`src/rtl/junction_ctrl_pkg.sv`:
```
// Shared definitions for the junction controller: state codes, LED codes,
// head/walk output bundle and the state->lamp decode helper.
package junction_ctrl_pkg;

  typedef enum logic [3:0] {
    A_RY   = 4'd0,
    A_GRN  = 4'd1,
    A_YEL  = 4'd2,
    B_RY   = 4'd3,
    B_GRN  = 4'd4,
    B_YEL  = 4'd5,
    ALLRED = 4'd6,
    PED    = 4'd7,
    FLASH  = 4'd8
  } state_t;

  typedef enum logic {DIR_A = 1'b0, DIR_B = 1'b1} dir_t;

  // {R,Y,G} lamp codes shared with the per-head drivers
  localparam logic [2:0] LED_R   = 3'b100;
  localparam logic [2:0] LED_RY  = 3'b110;
  localparam logic [2:0] LED_G   = 3'b001;
  localparam logic [2:0] LED_Y   = 3'b010;
  localparam logic [2:0] LED_OFF = 3'b000;

  typedef struct packed {
    logic [2:0] a;
    logic [2:0] b;
    logic       walk;
  } heads_t;

  // Non-served head shows red in every normal state; walk lamp only in PED.
  function automatic heads_t decode(state_t s, logic flash);
    heads_t h;
    h = '{a: LED_R, b: LED_R, walk: 1'b0};
    case (s)
      A_RY:  h.a = LED_RY;
      A_GRN: h.a = LED_G;
      A_YEL: h.a = LED_Y;
      B_RY:  h.b = LED_RY;
      B_GRN: h.b = LED_G;
      B_YEL: h.b = LED_Y;
      PED:   h.walk = 1'b1;
      FLASH: begin
        h.a = flash ? LED_Y : LED_OFF;
        h.b = h.a;
      end
      default: ;
    endcase
    return h;
  endfunction

endpackage

```
`src/rtl/junction_ctrl_phase_timer.sv`:
```
// Phase timer: loads duration-1 on phase entry, counts down on ce, holds at 0.
// Ports: clk, rst_n (async low), ce, load, value -> count, zero.
module junction_ctrl_phase_timer #(
  parameter int               CNT_W   = 8,
  parameter logic [CNT_W-1:0] RST_VAL = '0
) (
  input  logic             clk,
  input  logic             rst_n,
  input  logic             ce,
  input  logic             load,
  input  logic [CNT_W-1:0] value,
  output logic [CNT_W-1:0] count,
  output logic             zero
);

  always_ff @(posedge clk or negedge rst_n) begin
    if (!rst_n)                  count <= RST_VAL;
    else if (load)               count <= value;
    else if (ce && count != '0)  count <= count - 1'b1;
  end

  assign zero = (count == '0);

endmodule

```
`src/rtl/junction_ctrl.sv`:
```
// Two-approach junction controller (main road A, side road B, ped crossing).
// Rests on A green, serves B / pedestrian requests with all-red clearance,
// and offers a night flashing-yellow mode. Sequencing advances on ce only.
// Ports: clk, rst_n (async low), ce, req_b, ped_btn, night ->
//        led_a/led_b {R,Y,G}, ped_walk, timer (ticks left), phase (state code).
module junction_ctrl
  import junction_ctrl_pkg::*;
#(
  parameter int CNT_W    = 8,
  parameter int T_RY     = 2,
  parameter int T_GRN_A  = 6,
  parameter int T_GRN_B  = 5,
  parameter int T_YEL    = 3,
  parameter int T_ALLRED = 2,
  parameter int T_WALK   = 4
) (
  input  logic             clk,
  input  logic             rst_n,
  input  logic             ce,
  input  logic             req_b,
  input  logic             ped_btn,
  input  logic             night,
  output logic [2:0]       led_a,
  output logic [2:0]       led_b,
  output logic             ped_walk,
  output logic [CNT_W-1:0] timer,
  output logic [3:0]       phase
);

  state_t           state, state_n;
  dir_t             last_dir, last_n;
  logic             flash_ph, req_b_pend, ped_pend;
  logic             t_zero, expire, load, clr_b, clr_p;
  logic [CNT_W-1:0] load_val;
  heads_t           heads;

  junction_ctrl_phase_timer #(
    .CNT_W  (CNT_W),
    .RST_VAL(CNT_W'(T_ALLRED - 1))
  ) u_timer (
    .clk  (clk),
    .rst_n(rst_n),
    .ce   (ce),
    .load (load),
    .value(load_val),
    .count(timer),
    .zero (t_zero)
  );

  assign expire = ce && t_zero;

  always_comb begin
    state_n = state;
    last_n  = last_dir;
    if (expire) begin
      case (state)
        A_RY:  state_n = A_GRN;
        // A green rests at timer 0 until something asks for the junction
        A_GRN: if (req_b_pend || ped_pend || night) state_n = A_YEL;
        A_YEL: begin state_n = ALLRED; last_n = DIR_A; end
        B_RY:  state_n = B_GRN;
        B_GRN: state_n = B_YEL;
        B_YEL: begin state_n = ALLRED; last_n = DIR_B; end
        ALLRED: begin
          if (night)                               state_n = FLASH;
          else if (ped_pend)                       state_n = PED;
          else if (last_dir == DIR_A && req_b_pend) state_n = B_RY;
          else                                     state_n = A_RY;
        end
        PED:   state_n = ALLRED;
        // FLASH keeps its timer at 0, so expiry is simply every ce
        FLASH: if (!night) begin state_n = ALLRED; last_n = DIR_B; end
        default: state_n = ALLRED;
      endcase
    end
  end

  // No phase transitions to itself, so any change of state is an entry
  assign load = (state_n != state);

  always_comb begin
    load_val = '0;
    case (state_n)
      A_RY, B_RY:   load_val = CNT_W'(T_RY - 1);
      A_GRN:        load_val = CNT_W'(T_GRN_A - 1);
      B_GRN:        load_val = CNT_W'(T_GRN_B - 1);
      A_YEL, B_YEL: load_val = CNT_W'(T_YEL - 1);
      ALLRED:       load_val = CNT_W'(T_ALLRED - 1);
      PED:          load_val = CNT_W'(T_WALK - 1);
      default:      load_val = '0;
    endcase
  end

  // Request latches run every clk; clear beats a same-cycle set. Held clear
  // around FLASH so night mode does not leave stale service requests.
  assign clr_b = (state == FLASH) || (state_n == FLASH) ||
                 (state != B_GRN && state_n == B_GRN);
  assign clr_p = (state == FLASH) || (state_n == FLASH) ||
                 (state != PED && state_n == PED);

  always_ff @(posedge clk or negedge rst_n) begin
    if (!rst_n) begin
      state      <= ALLRED;
      last_dir   <= DIR_B;
      flash_ph   <= 1'b0;
      req_b_pend <= 1'b0;
      ped_pend   <= 1'b0;
    end else begin
      state      <= state_n;
      last_dir   <= last_n;
      req_b_pend <= clr_b ? 1'b0 : (req_b_pend | req_b);
      ped_pend   <= clr_p ? 1'b0 : (ped_pend | ped_btn);
      // entering FLASH from ALLRED starts dark; first ce lights yellow
      if (state != FLASH) flash_ph <= 1'b0;
      else if (ce)        flash_ph <= ~flash_ph;
    end
  end

  assign heads    = decode(state, flash_ph);
  assign led_a    = heads.a;
  assign led_b    = heads.b;
  assign ped_walk = heads.walk;
  assign phase    = state;

endmodule

```
`config.mk`:
```
export PLATFORM = asap7
export DESIGN_NAME = junction_ctrl
export DESIGN_NICKNAME = d
export VERILOG_FILES = /design/src/rtl/junction_ctrl_pkg.sv /design/src/rtl/junction_ctrl_phase_timer.sv /design/src/rtl/junction_ctrl.sv
export SDC_FILE = /design/constraint.sdc
export NUM_CORES = 1
export LEC_CHECK = 0
export ABC_AREA = 0
export BUFFER_PORTS_ARGS = -buffer_cell BUFx2_ASAP7_75t_R
export CORE_MARGIN = 0.75
export CORE_UTILIZATION = 58
export CORNER = WC
export CTS_CLUSTER_SIZE = 24
export DETAILED_ROUTE_END_ITERATION = 6
export PLACE_DENSITY = 0.79
export SLEW_MARGIN = 10
export SYNTH_ARGS = -nofsm -noshare
export SYNTH_HDL_FRONTEND = slang
export SYNTH_SLANG_ARGS = --single-unit
```
`constraint.sdc`:
```
# times in ps, capacitances in fF
create_clock -name clk -period 740 [get_ports clk]
set_clock_uncertainty 20 [all_clocks]
set_input_delay 111 -clock clk [delete_from_list [all_inputs] [get_ports clk]]
set_output_delay 111 -clock clk [all_outputs]
set_load 3 [all_outputs]
```
== Word level (Yosys, flattened, before mapping) ==
Memories as Yosys holds them, arrays and structs flattened.
Cells that the tools add are included.
Storage, ports and cells
  bits in registers: 16
  memory bits (read-only): 24
  input bits: 6
  output and inout bits: 19
  logic and storage cells: 65
  memories kept: 1
Cells by class
  add/subtract/negate cells: 1
  eq/ne operators: 16
  multiplexer cells: 20
  bitwise gates (word level): 4
  reductions and logical operators: 17
Memory list
  (name not given): depth 8, bits a word 3, rd ports 1, clocked after Yosys merged registers in 0, wr ports 0, line junction_ctrl.sv:83  | case (state_n)
Operators by type and width (number)
  $eq 4x3->1 const B: 6
  $mux 8: 3
  $pmux 3 s4: 2
  $pmux 4 s6: 1
  $mux 4: 4
  $eq 4x2->1 const B: 2
  $eq 4x4->1 const B: 2
  $logic_not 8->1: 1
  $ne 4x3->1 const B: 2
  $reduce_bool 8->1: 1
  $sub 8x1->8 const B: 1
  $mux 1: 6
  $logic_and 1x1->1: 5
  $logic_or 1x1->1: 5
  $eq 4x1->1 const B: 1
  $logic_not 4->1: 1
  $mux 2: 2
  $ne 4x4->1: 1
  $ne 4x4->1 const B: 1
  $reduce_bool 2->1: 2
  $mux 3: 1
  $pmux 1 s3: 1
  $reduce_and 3->1: 1
  $reduce_bool 3->1: 1
  3 further kinds: 5

== Depth between registers and ports, before layout ==
Gate-level depths: netlist of run 1.
  word-level depth: 11
  gate-level depth with buffers: 9

== Modules after synthesis ==
From an unflattened synthesis of run 1, not the netlist that was laid out.
Unflattened totals
  cell total of the unflattened synthesis: 164
  area, all modules: 20.835 sq um
Modules (own cells, without submodules)
  junction_ctrl: instances 1, cells each 101, area each 12.597 sq um, sequential area each 3.033 sq um
  junction_ctrl_phase_timer: instances 1, cells each 63, area each 8.238 sq um, sequential area each 3.033 sq um

== Least setup slack after synthesis of run 1 ==
OpenSTA, ideal clock, no wires.
  path kind: flip-flop to flip-flop
  start: reg state[1] (netlist: phase[1])
  end: reg req_b_pend
  library setup time: 36.2 ps
  arrival time: 409.3 ps
  data required time: 683.8 ps
  path slack: 274.5 ps
  cell stages (with the launch flop): 8
  path buffers: 0
  period minus slack after synthesis: 465.5 ps
  path through: DFFASRHQNx1 INVx3 AND5x1 AO221x1 OAI21x1 INVx2 OR5x1 AND4x1
On the way
  longest elaborated chain between the ends: 7
  elaborated cells between the ends (all ways): 17
  those cells by class: 8 x eq/ne; 5 x mux; 4 x reduce/logical
Ends and longest elaborated chain
  start: declaration: line junction_ctrl.sv:30  | state_t state, state_n;
  start signal: assignment: line junction_ctrl.sv:109  | state <= state_n;
  $eq 4x4->1 (tied with other cells): line junction_ctrl.sv:56  | case (state)
  $pmux 4 s6 (*): line junction_ctrl.sv:56
  $mux 4 (*): line junction_ctrl.sv:55  | if (expire) begin
  net state_n[0]: line junction_ctrl.sv:30
  $eq 4x4->1 or $eq 4x3->1 (tied branches): line junction_ctrl.sv:96, junction_ctrl.sv:97
  $logic_or 1x1->1 or $logic_and 1x1->1 (tied branches): line junction_ctrl.sv:96, junction_ctrl.sv:97
  $logic_or 1x1->1 (*): line junction_ctrl.sv:96  | assign clr_b = (state == FLASH) || (state_n == FLASH) ||
  $mux 1 (*): line junction_ctrl.sv:111  | req_b_pend <= clr_b ? 1'b0 : (req_b_pend | req_b);
  end signal: assignment: line junction_ctrl.sv:111
  end: declaration: line junction_ctrl.sv:32  | logic flash_ph, req_b_pend, ped_pend;
Mark *: on every way through the listed nets, which the timed path passes. The rest lies on a longest branch.
A chain may end at the register's enable or synchronous reset.

== Worst setup path after layout of run 1 ==
  start: reg state[3] (netlist: phase[3])
  end: out led_b[1]
On the way
  longest elaborated chain between the ends: 2
  elaborated cells between the ends (all ways): 5
  those cells by class: 4 x eq/ne; 1 x mux
Ends and longest elaborated chain
  $eq 4x4->1 (tied with other cells): line junction_ctrl_pkg.sv:36  | case (s)
  $pmux 3 s4 (*): line junction_ctrl_pkg.sv:36
  end: declaration: line junction_ctrl.sv:24  | output logic [2:0] led_b,
Mark *: on every way between the ends. The rest lies on a longest branch, timed or not.

==> results.toml, run 1 <==
[worst_setup_path]
cp-start-kind = "flip-flop"
crit_type = "reg -> out"
crit_family = "flip-flops"
rrSetupSlack_ps = 189
critPathMaxFanout = 17
path_buf_inv = 2
endpoint_kind = "output pin"
crit_arrival_ps = 451
cp_slowest_cell = "DFFASRHQNx1"
crit_chain = "INVx2 -> OR3x1 -> AOI21x1 -> AO21x1 -> BUFx2"
r2r_cells = 7
crit_required_ps = 609
regToRegStartpoint = "phase[1]$_DFF_PN1_"
cp_slowest_stage_delay_ps = 169
r2r-end = "req_b_pend$_DFF_PN0_"

[layout]
multi_input_area_sq_um = 11.6
finalCoreUtilization = 0.696
n_fill_cell = 179
nNetsFinal = 187
final_area_sq_um = 22.8
drive_gt1_frac = 0.417
antennaDiodeCount = 0
syn_to_final_growth_pct = 17.2
regArea_sq_um = 6.07

[logic_synthesis]
synthXorXnorAreaFrac = 0.0906
synth_simple_gate_area_frac = 0.263
synth_ff_type = "DFFASRHQNx1"
async_flop_share = 1.00
synth_compound_area_frac = 0.240
synth.top_cells.by_count = "DFFASRHQNx1, INVx1, OR3x1, XNOR2x2"
postSynthAreaPerCell_sq_um = 0.135
yosysTopAreaCell = "DFFASRHQNx1"
synth_most_common_cell = "DFFASRHQNx1"
synth-seq-cells = 16
synth_area_leaders = "DFFASRHQNx1, XNOR2x2, OR3x1, AND3x1, AO21x1"
syn_inst = 144
synth_comb_area_leader = "simple AND/OR/NAND/NOR gates"
synthesis.area_sq_um = 19.5
synthAdderAreaFrac = 0
yosysSeqAreaShare = 0.312
yosysWarnings = 1
yosys.area.top_type_share = 0.312
ys_types = 40

[routing]
drt_first_pass_iters = 2
drc_errors = 0
routed_via_density = 6.77
drt_iter0_drc = 30
post_drt_wl_per_cell_um = 1.65
vias = 1502
totalWireLength_um = 366
drtAntennaViolNets = 0

[sta]
slew_viol_final = 0
setup_viol = 0
max_freq_ghz = 1.72
post-route-min-period_ps = 582
period_share = 0.787
worst_pin_slew_ps = 211
fin_tns_setup_ps = 0
rsz0062_at_grt = "no"
max-slew-margin-rel = 0.340
hold_viol = 0

[global_route]
grt_overflow = 0
grt_pass1_wl_um = 596
grt_start_max_net_pins = 18
grt_pass1_vias = 1325
grtUsageTotal = 0.0904

[status]
status = "completed"

[floorplanning]
die_w_um = 7.29
start_util = 0.594
die-area_sq_um = 53.2
core_sq_um = 32.8
fp.dieH_um = 7.29
num_io_pins = 25
row_count = 21

[pwr]
max-vdd-ir-drop_uv = 2440
power_density_nw_per_um2 = 2810
p_leak_uw = 0.269

[placed_design]
post-dp-hpwl_um = 276
place.gp.congestion = 0.513
port_buffers = 24
placed_area_sq_um = 22.4

[clock_tree]
cts_hold_buffers = 0
clock_latency_ps = 66
cts_buffer_depth = 2
cts_tree = "done"
cts.repair.resized = 0
postCtsSetupRepairBufs = 0
cts_buffers = 3
htreeDepth = 1
clk_pin_slew_ps = 46
cts_sinks = 16
clock-root-buffer = "BUFx2"

[worst_hold_path]
min_path_type = "in -> async"

[run]
maxCapViolCount = 0
==> power by group <==
group | internal (uW) | leakage, uW | switching, uW
sequential | 23.1 | 0.0424 | 5.29
clock | 6.80 | 0.00613 | 6.58
combinational | 12.0 | 0.221 | 10.1
total | 41.9 | 0.269 | 22.0
==> flip-flops by register name (all words and copies together) (netlist names) <==
register	flops
phase	4
last_dir	1
u_timer.count	8
flash_ph	1
req_b_pend	1
ped_pend	1
==> cell type report <==
class | instances | share of cell area
multi-input cells | 99 | 0.507
flip-flops and latches | 16 | 0.266
repair buffers | 24 | 0.0767
well taps | 42 | 0.0537
inverters | 21 | 0.0492
tie cells | 16 | 0.0307
clock buffers | 4 | 0.0173
==> layer usage <==
layer,wire length [um],vias up,global-route usage
M1,-,561,-
M2,136,805,0.224
M3,166,119,0.168
M4,48,17,0.0237
M5,15,0,0.0318
M6,0,0,0
M7,0,-,0
==> worst max path at each step <==
stage                        from                    to  slack, ps  depth (start not counted)
2_1_floorplan  phase[1]$_DFF_PN1_  req_b_pend$_DFF_PN0_        275                          7
3_3_place_gp   phase[2]$_DFF_PN1_  req_b_pend$_DFF_PN0_        207                          7
3_5_place_dp   phase[1]$_DFF_PN1_  req_b_pend$_DFF_PN0_        201                          7
4_1_cts        phase[3]$_DFF_PN0_              led_b[1]        159                          5
5_1_grt        phase[3]$_DFF_PN0_              led_b[1]        140                          5
6_report       phase[3]$_DFF_PN0_              led_b[1]        158                          5
==> per-stage QoR <==
stage | power, uW | setup slack [ps] | hold WS, ps | cells
floorplan | 44.7 | 275 | 48.2 | 159
global placement | 51.0 | 207 | 64.8 | 218
detailed placement | 51.5 | 201 | 66.2 | 218
CTS | 64.5 | 159 | 29.6 | 222
global route | 66.5 | 140 | 26.8 | 222
finish | 64.2 | 158 | 28.7 | 222
==> cells by family (layout without fill, tap and decap cells) <==
logic type	after synthesis	in the layout
AND/OR/NAND/NOR	52	52
AO/OA/AOI/OAI	36	36
buffers and inverters	28	49
flip-flops	16	16
XOR/XNOR	11	11
other	1	16
==> worst register-to-register path, stage delays in order, from the launching register on <==
cell	delay, ps
DFFASRHQNx1	169
INVx3	52
AND5x1	80
AO221x1	61
OAI21x1	35
INVx2	27
OR5x1	36
AND4x1	46
==> cells in the final DEF (no fill, tap or decap), types with 8 or more instances in the layout <==
cell,netlist,routed
DFFASRHQNx1,16,16
XNOR2x2,10,10
NAND2x1,8,8
INVx1,13,13
TIEHIx1,1,16
OR3x1,10,10
AND2x2,8,8
BUFx2,2,27
AND3x1,9,9
AO21x1,9,9
Power figures use the tool's default switching activity.
==> inputs of run 2 (changes only) <==
--- a/config.mk
+++ b/config.mk
@@ -8,11 +8,11 @@
 export ABC_AREA = 0
 export BUFFER_PORTS_ARGS = -buffer_cell BUFx2_ASAP7_75t_R
 export CORE_MARGIN = 0.75
-export CORE_UTILIZATION = 58
+export CORE_UTILIZATION = 51
 export CORNER = WC
 export CTS_CLUSTER_SIZE = 24
 export DETAILED_ROUTE_END_ITERATION = 6
-export PLACE_DENSITY = 0.79
+export PLACE_DENSITY = 0.73
 export SLEW_MARGIN = 10
 export SYNTH_ARGS = -nofsm -noshare
 export SYNTH_HDL_FRONTEND = slang
==> constraint.sdc (replaced) <==
# times in ps, capacitances in fF
create_clock -name clk -period 510 [get_ports clk]
set_clock_uncertainty 20 [all_clocks]
set_input_delay 76.5 -clock clk [delete_from_list [all_inputs] [get_ports clk]]
set_output_delay 76.5 -clock clk [all_outputs]
set_load 3 [all_outputs]
==> run 2 against run 1 <==
  * Die area grew 11%
  * Global-route usage decreased by 0.23 points
  * Critical path depth is 3 higher
  * Highest routed layer unchanged
==> results.toml, run 2 (same netlist as run 1, synthesis figures left out) <==
[status]
status = "completed"

[routing]
routed_via_density = 6.33
wl_m2_um = 160
totalWireLength_um = 398
drt_iter0_drc = 24
route.m4.wl_um = 34
drt_first_pass_iters = 3
post_drt_wl_per_cell_um = 1.63
drc_errors = 0
wl_m3_um = 191
vias = 1544
drtAntennaViolNets = 0

[layout]
syn_to_final_growth_pct = 26.1
largest-register = "u_timer.count"
largest_reg_flops = 8
final_common_cell = "BUFx2"
final_cell_mix = "BUFx2, DFFASRHQNx1, TIEHIx1"
antennaDiodeCount = 0
fin_cells = 244
drive_gt1_frac = 0.475
finalCoreUtilization = 0.671
nNetsFinal = 207

[sta]
max-slew-margin-rel = 0.640
fin_tns_setup_ps = 0
final.setup.worst_slack_ps = 9.40
setup_viol = 0
post-route-min-period_ps = 501
max_freq_ghz = 2.00
hold_viol = 0
worst_pin_slew_ps = 115
slew_viol_final = 0
period_share = 0.982

[placed_design]
place.gp.congestion = 0.509
post-dp-hpwl_um = 322
pre_cts_slack_ps = 30.7
port_buffers = 24
dp.cells = 235

[global_route]
grt_pass1_wl_um = 657
grt_pass1_vias = 1429
grtUsageTotal = 0.0881
grt_overflow = 0
grt_start_max_net_pins = 18

[clock_tree]
htreeDepth = 1
cts_buffers = 3
clk_pin_slew_ps = 44
cts_buffer_depth = 2
cts_tree = "done"
clock_latency_ps = 64
clock-root-buffer = "BUFx2"
cts_sinks = 16

[worst_setup_path]
critPathMaxFanout = 4
endpoint_kind = "flip-flop"
r2r_cells = 8
cp_slowest_cell = "DFFASRHQNx1"
cp-start-kind = "flip-flop"
crit_arrival_ps = 519
crit_chain = "BUFx3 -> INVx3 -> AND5x1 -> AO221x1 -> OAI21x1 -> BUFx3 -> XNOR2x2 -> AO31x2"
cp_slowest_stage_delay_ps = 118
path_common_cell = "BUFx3"
crit_type = "reg -> reg"
crit_required_ps = 528

[worst_hold_path]
min_path_type = "in -> async"

[floorplanning]
start_util = 0.532
num_io_pins = 25
row_count = 22
die-area_sq_um = 58.9
core_sq_um = 36.6
fp.dieH_um = 7.68
die_w_um = 7.68

[pwr]
power_density_nw_per_um2 = 3940
p_leak_uw = 0.316
max-vdd-ir-drop_uv = 1080

[run]
maxCapViolCount = 0
-- run 2: critical path: cells and delay by family (launching register included) --
family,cells,cell delay [ps]
flip-flops,1,118
XOR/XNOR,1,45
AO/OA/AOI/OAI,3,127
AND/OR/NAND/NOR,1,71
buffers and inverters,3,92
-- run 2: cell type report --
type	count	area [sq um]
clock buffers	4	0.394
fillers	206	12.0
inverters	21	1.12
multi-input cells	99	11.6
flip-flops and latches	16	6.07
well taps	44	1.28
tie cells	16	0.700
repair buffers	44	3.41
-- run 2: report_power, final --
part / total (uW) / leakage, uW / switching [uW] / internal [uW]
Combinational: 39.6 / 0.268 / 19.0 / 20.4
Clock: 18.9 / 0.00613 / 9.00 / 9.86
Sequential: 38.2 / 0.0424 / 4.63 / 33.5
Total: 96.6 / 0.316 / 32.6 / 63.7
-- run 2: stage by stage --
stage	hold WS (ps)	power, uW	area, sq um
global placement	63.7	78.0	23.7
finish	18.6	96.6	24.5
floorplan	13.7	64.7	20.1
CTS	19.9	96.9	24.3
global route	19.2	100	24.5
detailed placement	67.6	78.5	23.7
-- run 2: timing repair --
| action | 4_1_cts | 5_1_grt |
|---|---|---|
| endpoints found under the hold margin | 12 | 0 |
| setup buffers | 1 | 3 |
| setup endpoints to repair | 1 | 1 |
| pin swaps | 0 | 2 |
| resized for setup | 1 | 2 |
| hold buffers | 1 | 0 |
-- run 2: final timing paths --
path | startpoint | slack (ps) | to
max reg2reg | phase[1]$_DFF_PN1_ | 9 | u_timer.count[2]$_DFFE_PN0P_
min reg2reg | last_dir$_DFFE_PN1P_ | 65 | last_dir$_DFFE_PN1P_
min in group clk | req_b | 45 | req_b_pend$_DFF_PN0_
min | rst_n | 19 | u_timer.count[3]$_DFFE_PN0P_
max in group asynchronous | rst_n | 383 | last_dir$_DFFE_PN1P_
max | phase[1]$_DFF_PN1_ | 9 | u_timer.count[2]$_DFFE_PN0P_
-- run 2: layer usage --
metal  vias to the layer above  global-route usage  part of all wire
M1                         601                   -                 -
M2                         839               0.211              0.40
M3                          85               0.171              0.48
M4                          19              0.0223             0.085
M5                           0              0.0258             0.030
M6                           0                   0                 0
M7                           -                   0                 0
==> inputs of run 3 (changes only) <==
--- a/config.mk
+++ b/config.mk
@@ -8,12 +8,15 @@
 export ABC_AREA = 0
 export BUFFER_PORTS_ARGS = -buffer_cell BUFx2_ASAP7_75t_R
 export CORE_MARGIN = 0.75
-export CORE_UTILIZATION = 51
+export CORE_UTILIZATION = 53
 export CORNER = WC
+export CTS_BUF_LIST = BUFx8_ASAP7_75t_R
 export CTS_CLUSTER_SIZE = 24
 export DETAILED_ROUTE_END_ITERATION = 6
-export PLACE_DENSITY = 0.73
+export MAX_ROUTING_LAYER = M5
+export PLACE_DENSITY = 0.76
 export SLEW_MARGIN = 10
 export SYNTH_ARGS = -nofsm -noshare
 export SYNTH_HDL_FRONTEND = slang
 export SYNTH_SLANG_ARGS = --single-unit
+export TNS_END_PERCENT = 5
==> run 3 against run 2 <==
  * Cell count decreased by 1.2%
  * First-iteration DRC count increased by 8.3%
  * Sequential share of layout area is 0.074 points higher
  * Largest power group unchanged
  * Highest routed layer unchanged
==> results.toml, run 3 (same netlist as run 1, synthesis figures left out) <==
[status]
status = "completed"

[sta]
period_share = 0.974
post-route-min-period_ps = 497
worst_pin_slew_ps = 121
fin_hold_ws_ps = 7.74
fin_tns_setup_ps = 0
max_freq_ghz = 2.01
setup_viol = 0
rsz0062_at_grt = "no"
hold_viol = 0
final.setup.worst_slack_ps = 13.4
slew_viol_final = 0
max-slew-margin-rel = 0.623

[pwr]
p_seq_frac = 0.353
power_density_nw_per_um2 = 4420
p_int_uw = 74.8
swShare = 0.305
p_clk_frac = 0.282
max-vdd-ir-drop_uv = 1860
switchingPower_uw = 32.9
comb_power_share = 0.365
p_leak_uw = 0.309

[floorplanning]
row_count = 22
die_w_um = 7.56
fp.dieH_um = 7.56
start_util = 0.542
num_io_pins = 25
die-area_sq_um = 57.2
core_sq_um = 35.9

[clock_tree]
clock-root-buffer = "BUFx8"
cts_buffers = 3
cts_sinks = 16
clk_pin_slew_ps = 21
cts_buffer_depth = 2
cts_tree = "done"
htreeDepth = 1
clock_latency_ps = 62

[worst_setup_path]
critPathMaxFanout = 13
cp_slowest_stage_delay_ps = 115
cp-start-kind = "flip-flop"
r2r_cells = 8
crit_arrival_ps = 400
crit_chain = "BUFx3 -> NAND2x1 -> OR3x1 -> AOI21x1 -> AO21x1 -> BUFx2"
endpoint_kind = "output pin"
crit_type = "reg -> out"
crit_required_ps = 414
rrSetupSlack_ps = 32
cp_slowest_cell = "DFFASRHQNx1"

[placed_design]
place.gp.congestion = 0.533
post-dp-hpwl_um = 303
port_buffers = 24
pre_cts_slack_ps = 20.4

[routing]
vias = 1512
drc_errors = 0
top_layer = "M5"
routed_via_density = 6.27
drt_iter0_drc = 26
wl_m3_um = 202
wl_m2_um = 153
drt_first_pass_iters = 2
drtAntennaViolNets = 0
route.m4.wl_um = 21
totalWireLength_um = 388
post_drt_wl_per_cell_um = 1.61

[layout]
final_common_cell = "BUFx2"
final_cell_mix = "BUFx2, DFFASRHQNx1, TIEHIx1"
largest_reg_flops = 8
antennaDiodeCount = 0
largest-register = "u_timer.count"
drive_gt1_frac = 0.467
nNetsFinal = 204
syn_to_final_growth_pct = 25.7

[global_route]
grt_pass1_wl_um = 634
grt_pass1_vias = 1427
grt_start_max_net_pins = 17
grt_overflow = 0
grtUsageTotal = 0.113

[worst_hold_path]
min_path_type = "in -> async"

[run]
maxCapViolCount = 0
[run 3: timing repair]
action / in CTS / in global routing
setup endpoints to repair: 1 / 1
hold buffers: 0 / 0
resized for setup: 0 / 1
setup buffers: 2 / 3
[run 3: area by class of cell]
class	count	area, sq um
well taps	44	1.28
clock buffers	4	0.700
inverters	21	1.12
tie cells	16	0.700
flip-flops and latches	16	6.07
multi-input cells	99	11.6
repair buffers	41	3.03
fillers	223	11.5
[run 3: stage by stage]
| step | util | total power, uW | cell area [sq um] | instances |
|---|---|---|---|---|
| after detailed placement | 0.650 | 78.3 | 23.4 | 232 |
| after global routing | 0.681 | 112 | 24.5 | 241 |
| after floorplan | - | 64.7 | 20.1 | 159 |
| after CTS | 0.675 | 109 | 24.2 | 238 |
| final | 0.681 | 108 | 24.5 | 241 |
| after global placement | 0.650 | 77.6 | 23.4 | 232 |
[run 3: final timing paths]
check / end / start
max: led_b[1] / phase[1]$_DFF_PN1_
min: ped_pend$_DFF_PN0_ / rst_n
max reg2reg: req_b_pend$_DFF_PN0_ / phase[1]$_DFF_PN1_
min reg2reg: u_timer.count[7]$_DFFE_PN0P_ / u_timer.count[7]$_DFFE_PN0P_
max in group asynchronous: last_dir$_DFFE_PN1P_ / rst_n
min in group clk: req_b_pend$_DFF_PN0_ / req_b
[run 3: worst max-delay path, delay by kind of cell, from the launching register on]
family / cells / cell delay, ps
buf+inv: 2 / 97
compound gates: 2 / 51
simple gates: 2 / 74
flops: 1 / 115
[run 3: per-layer routing]
metal,vias to the layer above,track usage
M1,595,-
M2,822,0.196
M3,82,0.182
M4,13,0.0130
M5,0,0.0283
M6,0,-
M7,-,-
[run 3: power groups by stage]
stage / Combinational, uW / Sequential [uW] / Clock (uW)
4_1_cts: 39.7 / 38.3 / 30.6
5_1_grt: 41.5 / 38.6 / 31.9
3_3_place_gp: 39.0 / 38.6 / 0
3_5_place_dp: 39.5 / 38.8 / 0
2_1_floorplan: 24.0 / 40.8 / 0
6_report: 39.5 / 38.2 / 30.5
